--- src/rtl/inst_loader_if.sv ---
// Host program stream, instruction SRAM port and BNNCtrl control/status bundle for inst_loader.
// slave: the loader itself; master: the surrounding host / SRAM / BNNCtrl environment.
interface inst_loader_if #(
   parameter int unsigned ADDR_W = 11,
   parameter int unsigned DATA_W = 16
);
   logic              host_start;
   logic [ADDR_W-1:0] host_len_m1;
   logic              host_valid;
   logic [DATA_W-1:0] host_data;
   logic              host_ready;
   logic [ADDR_W+1:0] ctrl_sram_in;
   logic [ADDR_W+1:0] sram_ctrl;
   logic [DATA_W-1:0] sram_wdata;
   logic              ctrl_rst;
   logic              ctrl_pause;
   logic              busy;
   logic              done;
   logic              err;

   modport master (
      output host_start, host_len_m1, host_valid, host_data, ctrl_sram_in,
      input  host_ready, sram_ctrl, sram_wdata, ctrl_rst, ctrl_pause, busy, done, err
   );

   modport slave (
      input  host_start, host_len_m1, host_valid, host_data, ctrl_sram_in,
      output host_ready, sram_ctrl, sram_wdata, ctrl_rst, ctrl_pause, busy, done, err
   );
endinterface

--- src/rtl/inst_loader.sv ---
// Boot loader: streams a host program into instruction SRAM from address 0, then releases BNNCtrl.
// Optional INST_LOADER_CHECKSUM_EN: trailing XOR checksum word verified before release.
module inst_loader #(
   parameter int unsigned ADDR_W = 11,
   parameter int unsigned DATA_W = 16
) (
   input  logic          clk,
   input  logic          rst,
   inst_loader_if.slave  bus
);
   localparam logic [ADDR_W+1:0] SRAM_IDLE = {2'b11, {ADDR_W{1'b0}}};

   typedef enum logic [2:0] {
      S_IDLE  = 3'd0,
      S_LOAD  = 3'd1,
`ifdef INST_LOADER_CHECKSUM_EN
      S_CHECK = 3'd2,
      S_ERR   = 3'd3,
`endif
      S_RUN   = 3'd4
   } state_t;

   state_t            r_state;
   logic [ADDR_W-1:0] r_len_m1;
   logic [ADDR_W-1:0] r_count;
   logic [ADDR_W+1:0] r_sram_ctrl;
   logic [DATA_W-1:0] r_sram_wdata;
   logic              r_host_ready;
   logic              r_ctrl_rst;
   logic              r_ctrl_pause;
   logic              r_busy;
   logic              r_done;
`ifdef INST_LOADER_CHECKSUM_EN
   logic              r_err;
   logic [DATA_W-1:0] r_csum;
`endif

   logic w_hs;
   logic w_last;
   logic w_go_load;
   logic w_loader_owns;

   assign w_hs      = bus.host_valid & r_host_ready;
   assign w_last    = (r_count == r_len_m1);
   // busy marks exactly LOAD/CHECK, the only states where a new start is ignored
   assign w_go_load = bus.host_start & ~r_busy;
   // the final program write lands in the first RUN cycle, so the loader keeps the port for it
   assign w_loader_owns = (r_state != S_RUN) | ~r_sram_ctrl[ADDR_W];

   always_ff @(posedge clk) begin
      if (rst) begin
         r_state      <= S_IDLE;
         r_len_m1     <= '0;
         r_count      <= '0;
         r_sram_ctrl  <= SRAM_IDLE;
         r_sram_wdata <= '0;
         r_host_ready <= 1'b0;
         r_ctrl_rst   <= 1'b1;
         r_ctrl_pause <= 1'b1;
         r_busy       <= 1'b0;
         r_done       <= 1'b0;
`ifdef INST_LOADER_CHECKSUM_EN
         r_err        <= 1'b0;
         r_csum       <= '0;
`endif
      end else begin
         r_sram_ctrl  <= SRAM_IDLE;
         r_sram_wdata <= '0;
         if (w_go_load) begin
            r_state      <= S_LOAD;
            r_len_m1     <= bus.host_len_m1;
            r_count      <= '0;
            r_host_ready <= 1'b1;
            r_busy       <= 1'b1;
            r_done       <= 1'b0;
            r_ctrl_rst   <= 1'b1;
            r_ctrl_pause <= 1'b1;
`ifdef INST_LOADER_CHECKSUM_EN
            r_err        <= 1'b0;
            r_csum       <= '0;
`endif
         end else begin
            case (r_state)
               S_LOAD: begin
                  if (w_hs) begin
                     r_sram_ctrl  <= {2'b00, r_count};
                     r_sram_wdata <= bus.host_data;
                     r_count      <= r_count + ADDR_W'(1);
`ifdef INST_LOADER_CHECKSUM_EN
                     r_csum       <= r_csum ^ bus.host_data;
                     if (w_last) r_state <= S_CHECK;
`else
                     if (w_last) begin
                        r_state      <= S_RUN;
                        r_host_ready <= 1'b0;
                        r_busy       <= 1'b0;
                        r_done       <= 1'b1;
                        r_ctrl_pause <= 1'b0;
                     end
`endif
                  end
               end
`ifdef INST_LOADER_CHECKSUM_EN
               S_CHECK: begin
                  // checksum word is consumed but never written to SRAM
                  if (w_hs) begin
                     r_host_ready <= 1'b0;
                     r_busy       <= 1'b0;
                     if (bus.host_data == r_csum) begin
                        r_state      <= S_RUN;
                        r_done       <= 1'b1;
                        r_ctrl_pause <= 1'b0;
                     end else begin
                        r_state <= S_ERR;
                        r_err   <= 1'b1;
                     end
                  end
               end
`endif
               S_RUN: r_ctrl_rst <= 1'b0;
               default: begin
               end
            endcase
         end
      end
   end

   assign bus.host_ready = r_host_ready;
   assign bus.sram_ctrl  = w_loader_owns ? r_sram_ctrl : bus.ctrl_sram_in;
   assign bus.sram_wdata = r_sram_wdata;
   assign bus.ctrl_rst   = r_ctrl_rst;
   assign bus.ctrl_pause = r_ctrl_pause;
   assign bus.busy       = r_busy;
   assign bus.done       = r_done;
`ifdef INST_LOADER_CHECKSUM_EN
   assign bus.err        = r_err;
`else
   assign bus.err        = 1'b0;
`endif
endmodule

--- src/flat_wrapper.sv ---
// flat-port wrapper written by rule: the top's interface ports become plain ports
module inst_loader_flat 
#(
   parameter int unsigned ADDR_W = 11,
   parameter int unsigned DATA_W = 16
)
  (clk, rst, bus_host_start, bus_host_len_m1, bus_host_valid, bus_host_data, bus_ctrl_sram_in, bus_host_ready, bus_sram_ctrl, bus_sram_wdata, bus_ctrl_rst, bus_ctrl_pause, bus_busy, bus_done, bus_err);
  inst_loader_if #(.ADDR_W(ADDR_W), .DATA_W(DATA_W)) bus_i ();
  input  logic clk;
  input  logic rst;
  input wire logic [$bits(bus_i.host_start)-1:0] bus_host_start;
  input wire logic [$bits(bus_i.host_len_m1)-1:0] bus_host_len_m1;
  input wire logic [$bits(bus_i.host_valid)-1:0] bus_host_valid;
  input wire logic [$bits(bus_i.host_data)-1:0] bus_host_data;
  input wire logic [$bits(bus_i.ctrl_sram_in)-1:0] bus_ctrl_sram_in;
  output wire logic [$bits(bus_i.host_ready)-1:0] bus_host_ready;
  output wire logic [$bits(bus_i.sram_ctrl)-1:0] bus_sram_ctrl;
  output wire logic [$bits(bus_i.sram_wdata)-1:0] bus_sram_wdata;
  output wire logic [$bits(bus_i.ctrl_rst)-1:0] bus_ctrl_rst;
  output wire logic [$bits(bus_i.ctrl_pause)-1:0] bus_ctrl_pause;
  output wire logic [$bits(bus_i.busy)-1:0] bus_busy;
  output wire logic [$bits(bus_i.done)-1:0] bus_done;
  output wire logic [$bits(bus_i.err)-1:0] bus_err;
  assign bus_i.host_start = bus_host_start;
  assign bus_i.host_len_m1 = bus_host_len_m1;
  assign bus_i.host_valid = bus_host_valid;
  assign bus_i.host_data = bus_host_data;
  assign bus_i.ctrl_sram_in = bus_ctrl_sram_in;
  assign bus_host_ready = bus_i.host_ready;
  assign bus_sram_ctrl = bus_i.sram_ctrl;
  assign bus_sram_wdata = bus_i.sram_wdata;
  assign bus_ctrl_rst = bus_i.ctrl_rst;
  assign bus_ctrl_pause = bus_i.ctrl_pause;
  assign bus_busy = bus_i.busy;
  assign bus_done = bus_i.done;
  assign bus_err = bus_i.err;
  inst_loader #(.ADDR_W(ADDR_W), .DATA_W(DATA_W)) u_core (.clk(clk), .rst(rst), .bus(bus_i));
endmodule
--- config.mk ---
export PLATFORM = asap7
export DESIGN_NAME = inst_loader_flat
export DESIGN_NICKNAME = d
export VERILOG_FILES = /design/src/rtl/inst_loader_if.sv /design/src/rtl/inst_loader.sv /design/src/flat_wrapper.sv
export SDC_FILE = /design/constraint.sdc
export NUM_CORES = 1
export LEC_CHECK = 0
export BUFFER_PORTS_ARGS = -buffer_cell BUFx2_ASAP7_75t_R
export CAP_MARGIN = 5
export CORE_ASPECT_RATIO = 1.25
export CORE_MARGIN = 1.2
export CORE_UTILIZATION = 35
export CORNER = BC
export CTS_CLUSTER_DIAMETER = 20
export DETAILED_ROUTE_END_ITERATION = 8
export SETUP_SLACK_MARGIN = 2.0
export SLEW_MARGIN = 15
export SYNTH_ARGS = -nofsm -noshare
export SYNTH_HDL_FRONTEND = slang
export SYNTH_SLANG_ARGS = --single-unit
--- constraint.sdc ---
# times in ps, capacitances in fF
create_clock -name clk -period 200 [get_ports clk]
set_input_delay 10 -clock clk [delete_from_list [all_inputs] [get_ports clk]]
set_output_delay 10 -clock clk [all_outputs]
set_load 0.5 [all_outputs]
# Word-level counts from Yosys, hierarchy flattened
# Cells that the tools add are included.
# W data, S select, Z words.
totals:
  ff_bits: 56
  in_bits: 44
  word_cells: 41
classes:
  add_sub_neg: 1
  n_eq_ne: 4
  mux: 10
  n_bitwise: 7
  n_reduce_logical: 9
op_table:
  columns: ["op", "n"]
  rows:
  - ["$mux W13", 2]
  - ["$add A11 B1 Y11 const B", 1]
  - ["$eq A11 B11 Y1", 1]
  - ["$mux W1", 8]
  - ["$reduce_and A3 Y1", 2]
  - ["$reduce_bool A2 Y1", 3]
  - ["$not A1 Y1", 4]
  - ["$reduce_or A4 Y1", 1]
  - ["$reduce_or A3 Y1", 1]
  - ["$and A1 B1 Y1", 2]
  - ["$eq A2 B1 Y1 const B", 1]
  - ["$eq A2 B2 Y1 const B", 1]
  - ["$ne A2 B2 Y1 const B", 1]
  - ["$reduce_and A2 Y1", 1]
  - ["$reduce_or A2 Y1", 1]
  - ["$or A1 B1 Y1", 1]

# Logic depth before layout (Yosys ltp)
# Gate-level depths: netlist (run 1).
logic_depth:
  depth_word: 5
  depth_mapped: 6

# Worst setup path before layout (run 1)
# No wires, ideal clock.
synth_timing:
  path_kind: "register to register"
  startpoint: "register u_core.r_count[1]"
  endpoint: "register u_core.r_count[9]"
  setup_ps: 14.8
  arrival_ps: 169.2
  t_required_ps: 185.2
  setup_slack_ps: 16.0
  stages_incl_launch_ff: 6
  path_buffers: 1
  cell_sequence: "DFFHQNx1 OR3x1 OR4x2 BUFx6f OR5x1 AOI21x1"
synth_between:
  elab_chain_cells: 1
synth_lines:
  columns: ["item", "line", "text"]
  rows:
  - ["start: declaration", "inst_loader.sv:25", "logic [ADDR_W-1:0] r_count;"]
  - ["start signal: assignment", "inst_loader.sv:88", "r_count <= r_count + ADDR_W'(1);"]
  - ["$add A11 B1 Y11", "inst_loader.sv:88", null]
# Every way passes these cells.
# A chain may end at the register's enable or synchronous reset.

==> results of run 1 <==
==> timing repair <==
| action | in CTS | in global routing |
|---|---|---|
| hold endpoints to repair | 30 | 7 |
| resized for setup | 7 | 12 |
| gates cloned | 2 | 0 |
| setup buffers | 2 | 1 |
| pin swaps | 1 | 3 |
| setup endpoints to repair | 11 | 11 |
| hold buffers | 67 | 7 |
==> synthesized netlist by cell type, drive strengths merged <==
library cell	instances	share of area (%)
DFFHQN	54	49
INV	27	3.7
NAND2	25	6.8
AND2	21	5.7
BUF	16	3.9
OA21	15	4.7
OA211	11	4.0
XNOR2	11	5.5
NOR2	10	2.7
OR3	10	3.0
OAI21	9	3.2
AND3	8	2.2
AND4	4	1.3
OR4	4	1.3
AOI21	2	0.72
AND5	1	0.36
AO221	1	0.45
AOI211	1	0.54
OR2	1	0.27
OR5	1	0.36
TIELO	1	0.14
XOR2	1	0.50
==> final cells by class <==
| type | count | area [um2] |
|---|---|---|
| Sequential cell | 54 | 15.76 |
| Clock inverter | 1 | 0.07290 |
| Inverter | 27 | 1.225 |
| Tie cell | 1 | 0.04374 |
| Timing Repair Buffer | 164 | 12.39 |
| Multi-Input combinational cell | 136 | 14.23 |
| Tap cell | 78 | 2.274 |
| Clock buffer | 6 | 0.4811 |
| Fill cell | 472 | 43.36 |
==> how the worst min path moves through the flow <==
stage,end,slack (ps),depth (start not counted)
3_5_place_dp,u_core.bus.host_ready$_SDFFE_PP0P_,24,2
3_3_place_gp,u_core.bus.host_ready$_SDFFE_PP0P_,24,2
5_1_grt,u_core.bus.sram_wdata[4]$_SDFF_PP0_,0.7,4
6_report,u_core.bus.sram_wdata[3]$_SDFF_PP0_,3,4
2_1_floorplan,u_core.bus.host_ready$_SDFFE_PP0P_,6,1
4_1_cts,u_core.bus.sram_wdata[9]$_SDFF_PP0_,0.08,4
==> through the flow <==
| step | cell area (um2) | util (%) |
|---|---|---|
| detailed placement | 39.70 | 44.19 |
| global placement | 39.70 | 44.19 |
| floorplan | 32.31 | - |
| CTS | 45.58 | 50.73 |
| finish | 46.48 | 51.74 |
| global route | 46.48 | 51.74 |
==> cells by family (layout without fill, tap and decap cells) <==
| family | count (synthesis) | in the layout | share of synthesized area [%] |
|---|---|---|---|
| buffers and inverters | 43 | 198 | 7.626 |
| flip-flops | 54 | 54 | 48.74 |
| other | 1 | 1 | 0.1354 |
| AND/OR/NAND/NOR | 85 | 85 | 23.87 |
| AO/OA/AOI/OAI | 39 | 39 | 13.67 |
| XOR/XNOR | 12 | 12 | 5.957 |
==> critical path: cells and delay by family (launching register included) <==
kind                   cells  cell delay (ps)
and+or+nand+nor            2               38
buffers and inverters      3               40
DFF                        1               49
AOI/OAI and AO/OA          1               16
==> per-layer routing <==
layer / part of all wire [%] / GRT usage, % / vias to the layer above
M1: - / - / 1058
M2: 41 / 11.97 / 1216
M7: 0 / 0 / -
M6: 0 / 0 / 0
M3: 48 / 10.73 / 107
M5: 4.9 / 2.144 / 0
M4: 6.7 / 1.958 / 40
==> power groups by stage <==
stage / logic (uW) / registers (uW) / clock network (uW)
CTS: 112 / 427 / 178
floorplan: 54.1 / 442 / 0
global route: 122 / 428 / 186
finish: 117 / 427 / 173
global placement: 81.7 / 443 / 0
detailed placement: 82.0 / 443 / 0
==> sequential cells by signal, indices dropped and copies added (netlist names) <==
| signal | cells |
|---|---|
| u_core.bus.ctrl_pause | 1 |
| u_core.r_count | 11 |
| u_core.r_len_m1 | 11 |
| u_core.bus.done | 1 |
| u_core.r_sram_ctrl | 12 |
| u_core.bus.ctrl_rst | 1 |
| u_core.bus.host_ready | 1 |
| u_core.bus.sram_wdata | 16 |
==> cell usage in the layout (no fill, tap or decap), drive strengths merged, types with 2 or more instances in the layout <==
master  synthesis  layout
BUF            16     170
NOR2           10      10
AND4            4       4
AND3            8       8
XNOR2          11      11
NAND2          25      25
OA211          11      11
OA21           15      15
OAI21           9       9
INV            27      28
OR3            10      10
OR4             4       4
DFFHQN         54      54
AND2           21      21
AOI21           2       2
==> results.txt, run 1 <==
outcome -> completed
Place WS -> 15.47 ps
Critical Path, Cell by Cell -> INVx2 > OR3x1 > BUFx3 > NAND2x1 > OA21x2 > BUFx3
worst-path fanout max -> 5
clk_skew -> 4.932 ps
die extent in y -> 13.14 um
Sw Ratio -> 24.09%
cells on worst reg2reg path -> 6
Slew headroom -> 81.88%
DRT iter0 DRCs -> 51
dpl cells -> 381
Crit path top cell by count -> BUFx3
syn nets -> 278
Reg power frac -> 59.6%
Seq cells post-synth -> 54
CP Launch Type -> flop
Site Rows -> 39
Final setup viols -> 0
yosys warns -> 1
Reg clk slew, reported paths -> 32 ps
combinational share of power -> 16.3%
Worst Hold Class -> input pin to flop
Root Driver -> BUFx2
Cells after Synth -> 234
fin crit period -> 195.1 ps
Pwr Total -> 715.9 uW
Arr. time, crit path -> 185 ps
vias in the first global route -> 2330
Slowest-stage cell, CP -> DFFHQNx2
critical path class -> flop to primary output
H-tree Lvls -> 2
drt total wl -> 656 um
Detail Route M4 WL -> 44 um
FF-to-FF setup slack -> 12 ps
Peak VDD IR -> 5.142 mV
total CTS buffers -> 5
synth unique cells -> 27
Vias per Instance -> 5.184
first element of the critical path -> u_core.bus.host_ready$_SDFFE_PP0P_
Final WS setup -> 4.934 ps
fmax -> 5126 MHz
Least-Margin Pin Slew -> 57.98 ps
Die X -> 10.99 um
antenna cells -> 0
Starting Density -> 35.96%
Worst setup EP type -> primary output
max incr delay on CP -> 49 ps
Residual DRC -> 0
Final Net Count -> 433
Core ar. -> 89.84 um2
M3 wire length -> 312 um
final-report max-slew violation count -> 0
remaining antenna violation count -> 0
gpl congestion -> 0.4981
static leakage -> 0.02980 uW
gr usage total -> 5.486%
RR Endpoint -> u_core.bus.sram_wdata[12]$_SDFF_PP0_
DIE AREA -> 144.5 um2
CTS tree -> done
input/output buffers -> 77
final HPWL from detailed placement -> 454.2 um
largest net degree at the start of global routing -> 24
final hold slack -> 3.268 ps
RSZ-0062 raised after global routing -> true
wl on M2 -> 266 um
grt ovf -> 0
clock sink count -> 54
setup TNS -> 0 ps
P per Cell Area -> 15400 nW/um2
Layout area overhead -> 43.86%
CTS Buffer Depth -> 2
CP Capture Point -> bus_sram_ctrl[8]
first-pass GRT wire length -> 1059 um
final hold vios -> 0
worst skew pair latency -> 43 ps
final cell count without fillers -> 467
io pins -> 79
per-cell routed wire length -> 1.405 um
Cell Area, Synth -> 32.31 um2
Detailed Routing Iterations Pass 1 -> 2
NetSw -> 172.5 uW
synthesized area per cell -> 0.1381 um2
critical path required time -> 190 ps
Int Pwr -> 543.4 uW
Final Cycle Share -> 97.53%
share of cells above drive strength 1 -> 61.95%
Hold Crit Start -> bus_host_data[3]
FF-to-FF Start -> u_core.bus.host_ready$_SDFFE_PP0P_
vias -> 2421
Seq/Total Area, Yosys -> 48.74%
Clock power frac -> 24.1%
max_cap viols -> 0
No activity file was read; power rests on OpenSTA's default activity.
==> run 2: changes to the inputs <==
clock period = 160 ps   (was 200 ps; I/O delays follow)
==> run 2 against run 1 <==
  * The flow now finishes with violations (setup timing)
  * First-iteration DRC count shrank 16%
  * Final cell count increased by 9.0%
  * Clock-buffer cell count rose by 1
  * Sequential power rose by 25%
  * Sequential cell count unchanged
  * Utilization is 6.2 points higher
  * Clock skew is 0.49 ps lower
  * Hold slack lost 0.17 ps
  * Routed wire length up 14%
  * Via count up 13%
  * Final area increased by 12%
  * Largest cell class is now buffers
  * Highest routed layer unchanged
==> results.txt, run 2 (synthesis gave the netlist of run 1 again) <==
outcome -> complete, but fails checks
failing checks -> setup timing
total CTS buffers -> 5 (unchanged)
remaining antenna violation count -> 0 (unchanged)
H-tree Lvls -> 2 (unchanged)
clock sink count -> 54 (unchanged)
max_cap viols -> 0 (unchanged)
CTS Buffer Depth -> 2 (unchanged)
Worst Hold Class -> input pin to flop
final HPWL from detailed placement -> 497.7 um (+9.6%)
grt ovf -> 0 (unchanged)
fill count -> 456 (-3.4%)
cells on worst reg2reg path -> 7 (+1)
commonest non-fill, non-tap cell in the layout -> BUFx2
Place WS -> -6.510 ps (-21.98 ps)
Residual DRC -> 0 (unchanged)
final-report max-slew violation count -> 0 (unchanged)
Reg clk slew, reported paths -> 37 ps (+5 ps)
gr usage total -> 5.824% (+0.34 points)
clk_skew -> 4.440 ps (-0.4918 ps)
largest net degree at the start of global routing -> 24 (unchanged)
Arr. time, crit path -> 191 ps (+6 ps)
CP Launch Type -> flop
Crit path depth -> 6 (unchanged)
Site Rows -> 39 (unchanged)
Worst setup EP type -> primary output
antenna cells -> 0 (unchanged)
critical path required time -> 152 ps (-38 ps)
final hold slack -> 3.095 ps (-0.1733 ps)
Root Driver -> BUFx2
die extent in y -> 13.14 um (unchanged)
static leakage -> 0.03753 uW (+26%)
Core ar. -> 89.84 um2 (unchanged)
Final Net Count -> 474 (+9.5%)
Layout area overhead -> 61.15%
placed cell areas -> 41.57 um2 (+4.7%)
CTS tree -> done
final cell count without fillers -> 509 (+9.0%)
first-pass GRT wire length -> 1114 um (+5.2%)
Final setup viols -> 44 (+44)
drt total wl -> 750 um (+14%)
Final WS setup -> -38.77 ps (-43.71 ps)
P per Cell Area -> 19560 nW/um2 (+27%)
Slew headroom -> 88.56% (+6.7 points)
per-cell routed wire length -> 1.473 um (+4.9%)
gpl congestion -> 0.5009 (+0.56%)
final hold vios -> 0 (unchanged)
Peak VDD IR -> 7.477 mV (+45%)
number of flip-flops in the largest register -> 16 (unchanged)
worst skew pair latency -> 43 ps (about the same)
post-layout util -> 57.95% (+6.2 points)
Starting Density -> 35.96% (unchanged)
Final Cycle Share -> 124.2%
Least-Margin Pin Slew -> 36.61 ps (-21.37 ps)
vias in the first global route -> 2546 (+9.3%)
Die X -> 10.99 um (unchanged)
max incr delay on CP -> 44 ps (-5 ps)
input/output buffers -> 77 (unchanged)
Detailed Routing Iterations Pass 1 -> 2 (unchanged)
vias -> 2735 (+13%)
fmax -> 5031 MHz
Vias per Instance -> 5.373 (+3.6%)
Slowest-stage cell, CP -> DFFHQNx1
share of cells above drive strength 1 -> 65.89% (+3.9 points)
DIE AREA -> 144.5 um2 (unchanged)
fin crit period -> 198.8 ps
RSZ-0062 raised after global routing -> true
Critical Path, Cell by Cell -> BUFx3 > OR3x2 > BUFx6f > NAND2x1 > OA21x2 > BUFx2
commonest cells after routing, fill and taps aside -> BUFx2 (151), DFFHQNx1 (54), BUFx3 (43)
CP bufs+invs -> 3 (unchanged)
critical path class -> flop to primary output
io pins -> 79 (unchanged)
final instance area -> 52.07 um2 (+12%)
worst hold stages -> 4 (unchanged)
CP delay by family, top -> buffers and inverters
DRT iter0 DRCs -> 43 (-16%)
dpl cells -> 399 (+4.7%)
worst-path fanout max -> 9 (+4)
-- run 2: metal layers --
metal / global-route usage [%] / wire [um] / up-vias
M7: 0 / 0 / -
M6: 0 / 0 / 0
M5: 2.339 / 31 / 0
M4: 1.765 / 49 / 37
M3: 12.07 / 375 / 126
M2: 12.11 / 294 / 1426
M1: - / - / 1146
-- run 2: cell type report --
cell class,instances,area (um2),area share (%)
clock inverter,1,0.07290,0.1400
tap,78,2.274,4.369
multi-input combinational,139,15.35,29.49
tie,1,0.04374,0.08401
inverter,27,1.283,2.464
sequential,54,15.75,30.24
clock buffer,7,0.8748,1.680
timing repair inverter,1,0.07290,0.1400
timing repair buffer,201,16.34,31.39
-- run 2: per-stage QoR --
stage	power [uW]	setup TNS [ps]
final	1018	-543.9
after global routing	1041	-767.4
after CTS	997.1	-430.5
after detailed placement	663.7	-19.41
after global placement	663.3	-12.28
after floorplan	620.5	-76.23
-- run 2: power breakdown --
| part | internal, uW | switching (uW) |
|---|---|---|
| logic | 115 | 63.4 |
| clock network | 138 | 167 |
| registers | 524 | 9.99 |
-- run 2: worst reg2reg max path, delay by kind of cell, from the launching register on --
| kind | cells | stage delay [ps] |
|---|---|---|
| AOI/OAI and AO/OA | 1 | 15 |
| buffers and inverters | 4 | 68 |
| DFF | 1 | 47 |
| and+or+nand+nor | 2 | 36 |
-- run 2: timing repair --
item,in CTS,in global routing
pin swaps,6,30
cloned,1,7
resized for setup,15,31
hold buffers,76,2
setup buffers,8,10
endpoints found under the setup margin,21,55
hold endpoints to repair,33,2
-- run 2: path summary, 6_finish.rpt --
check	slack, ps	end	start
min	3	u_core.r_sram_ctrl[0]$_SDFF_PP0_	bus_host_valid
max reg2reg	-10	u_core.r_count[1]$_SDFFE_PP0P_	u_core.bus.host_ready$_SDFFE_PP0P_
max	-39	bus_sram_ctrl[7]	u_core.bus.done$_SDFFE_PP0P_
min reg2reg	37	u_core.bus.ctrl_pause$_SDFFE_PP1P_	u_core.bus.ctrl_pause$_SDFFE_PP1P_
==> run 3: changes to the inputs <==
CORE_MARGIN = 3   (was 1.2)
==> run 3 against run 2 <==
  * The run still ends with setup timing unresolved
  * Sequential share of layout area hardly changed
  * Hold slack worse by 1.9 ps
  * Final area is 0.34% higher
  * First-iteration DRC count is 35% higher
  * Combinational power hardly changed
  * Routed wire length is 17% higher
  * Via count is 0.77% lower
  * Critical path depth stayed put
  * Clock power is 3% lower
  * Total power is 0.83% lower
  * Non-clock buffer count stayed put
  * Die area is 69% higher
==> results.txt, run 3 (synthesis gave the netlist of run 1 again) <==
RSZ-0062 raised after global routing -> true
number of flip-flops in the largest register -> 16 (unchanged)
remaining antenna violation count -> 0 (unchanged)
H-tree Lvls -> 2 (unchanged)
Place WS -> -12.61 ps (-6.102 ps)
CP Launch Type -> flop
vias -> 2714 (-0.77%)
Site Rows -> 38 (-2.6%)
DIE AREA -> 244.3 um2 (+69%)
DRT iter0 DRCs -> 58 (+35%)
die extent in y -> 16.74 um (+27%)
fmax -> 5114 MHz (+1.6%)
per-cell routed wire length -> 1.737 um (+18%)
Residual DRC -> 0 (unchanged)
Least-Margin Pin Slew -> 35.49 ps (-1.118 ps)
final hold slack -> 1.193 ps (-1.902 ps)
CTS tree -> done
commonest non-fill, non-tap cell in the layout -> BUFx2
Sw Ratio -> 23.54% (-0.10 points)
Reg power frac -> 52.8% (+0.4 points)
clock sink count -> 54 (unchanged)
drt total wl -> 877 um (+17%)
gr usage total -> 4.131% (-1.7 points)
Worst setup EP type -> primary output
grt ovf -> 0 (unchanged)
Arr. time, crit path -> 188 ps (-3 ps)
critical path class -> flop to primary output
Starting Density -> 36.91% (+0.95 points)
first-pass GRT wire length -> 1273 um (+14%)
share of cells above drive strength 1 -> 66.43% (+0.54 points)
Final setup viols -> 58 (+32%)
Final WS setup -> -35.56 ps (+3.212 ps)
io pins -> 79 (unchanged)
CP delay by family, top -> buffers and inverters
NetSw -> 237.7 uW (-1.2%)
gpl congestion -> 0.5017 (+0.16%)
Final Net Count -> 472 (-0.42%)
commonest cells after routing, fill and taps aside -> BUFx2 (151), DFFHQNx1 (51), BUFx3 (40)
fill count -> 428 (-6.1%)
clk_skew -> 4.125 ps (-0.3149 ps)
Vias per Instance -> 5.374 (about the same)
final hold vios -> 0 (unchanged)
Critical Path, Cell by Cell -> BUFx3 > OR3x2 > BUFx6f > NAND2x1 > OA21x2 > BUFx2
Slew headroom -> 88.91% (+0.35 points)
P per Cell Area -> 19330 nW/um2 (-1.2%)
worst-path fanout max -> 6 (-3)
Root Driver -> BUFx2
Slowest-stage cell, CP -> DFFHQNx1
worst skew pair latency -> 44 ps (about the same)
Int Pwr -> 772.0 uW (-0.70%)
critical path required time -> 152 ps (about the same)
combinational share of power -> 17.8% (+0.2 points)
CP bufs+invs -> 3 (unchanged)
Core ar. -> 87.54 um2 (-2.6%)
antenna cells -> 0 (unchanged)
Final Cycle Share -> 122.2% (-2.0 points)
final-report max-slew violation count -> 0 (unchanged)
Die X -> 14.59 um (+33%)
Crit path depth -> 6 (unchanged)
total CTS buffers -> 5 (unchanged)
largest net degree at the start of global routing -> 24 (unchanged)
post-layout util -> 59.68% (+1.7 points)
Peak VDD IR -> 6.270 mV (-16%)
CTS Buffer Depth -> 2 (unchanged)
Detailed Routing Iterations Pass 1 -> 4 (+2)
Layout area overhead -> 61.69%
input/output buffers -> 77 (unchanged)
vias in the first global route -> 2564 (+0.71%)
max_cap viols -> 0 (unchanged)
Reg clk slew, reported paths -> 35 ps (about the same)
outcome -> complete, but fails checks
final HPWL from detailed placement -> 620.8 um (+25%)
static leakage -> 0.03833 uW (+2.1%)
fin crit period -> 195.6 ps (-3.212 ps)
worst hold stages -> 4 (unchanged)
max incr delay on CP -> 43 ps (about the same)
cells on worst reg2reg path -> 6 (-1)
Clock power frac -> 29.4% (-0.6 points)
Worst Hold Class -> input pin to flop
failing checks -> setup timing
run 3: changes by cell type in the layout (fill, tap and decap cells not counted), moves of 2 or more:
| cell | before | now |
|---|---|---|
| DFFHQNx1 | 54 | 51 |
| DFFHQNx2 | 0 | 3 |
| BUFx3 | 43 | 40 |
| AND2x2 | 10 | 3 |
| BUFx12 | 0 | 2 |
| AND2x4 | 12 | 19 |
| BUFx6f | 12 | 14 |
run 3: worst min-delay path, delay by kind of cell:
kind | cells | cell delay, ps
AND/OR/NAND/NOR | 2 | 26
buffers and inverters | 2 | 24
run 3: final cells by class:
cell class / count / area (um2) / area share (%)
repair buffers: 201 / 16.45 / 31.48
flip-flops and latches: 54 / 15.79 / 30.23
multi-input cells: 137 / 15.50 / 29.67
well taps: 76 / 2.216 / 4.242
inverters: 27 / 1.268 / 2.428
clock buffers: 7 / 0.8311 / 1.591
clock inverters: 1 / 0.07290 / 0.1395
repair inverters: 1 / 0.07290 / 0.1395
tie cells: 1 / 0.04374 / 0.08373
run 3: timing repair:
item	4_1_cts	5_1_grt
hold endpoints to repair	40	0
gates resized for setup	24	34
setup endpoints to repair	29	64
hold buffers	76	0
cloned	3	5
pin swaps	15	32
setup buffers	13	6
run 3: path summary, 6_finish.rpt:
| check | start | endpoint | slack (ps) |
|---|---|---|---|
| max | u_core.bus.done$_SDFFE_PP0P_ | bus_sram_ctrl[0] | -36 |
| min | bus_host_valid | u_core.r_sram_ctrl[0]$_SDFF_PP0_ | 1 |
| max reg2reg | u_core.bus.host_ready$_SDFFE_PP0P_ | u_core.bus.sram_wdata[9]$_SDFF_PP0_ | -12 |
| min reg2reg | u_core.bus.ctrl_pause$_SDFFE_PP1P_ | u_core.bus.ctrl_pause$_SDFFE_PP1P_ | 37 |
run 3: layer usage:
metal,up-vias,track usage (%),wire length (um)
M7,-,0,0
M6,0,0,0
M5,2,2.117,65
M4,50,2.627,102
M3,138,8.053,407
M2,1386,7.491,300
M1,1138,-,-
run 3: through the flow:
stage | setup TNS, ps | cells | total power [uW] | area (um2)
after floorplan | -76.23 | 234 | 620.5 | 32.46
after global placement | -31.63 | 394 | 662.3 | 41.25
after detailed placement | -41.34 | 394 | 662.7 | 41.25
after CTS | -493.1 | 494 | 996.5 | 49.82
after global routing | -958.1 | 505 | 1037 | 52.24
final | -678.0 | 505 | 1010 | 52.24
run 3: power groups by stage:
stage	clock [uW]	sequential, uW	combinational [uW]
4_1_cts	299	533	164
6_report	297	533	180
2_1_floorplan	0	552	68.5
3_3_place_gp	0	553	110
5_1_grt	315	535	188
3_5_place_dp	0	553	110
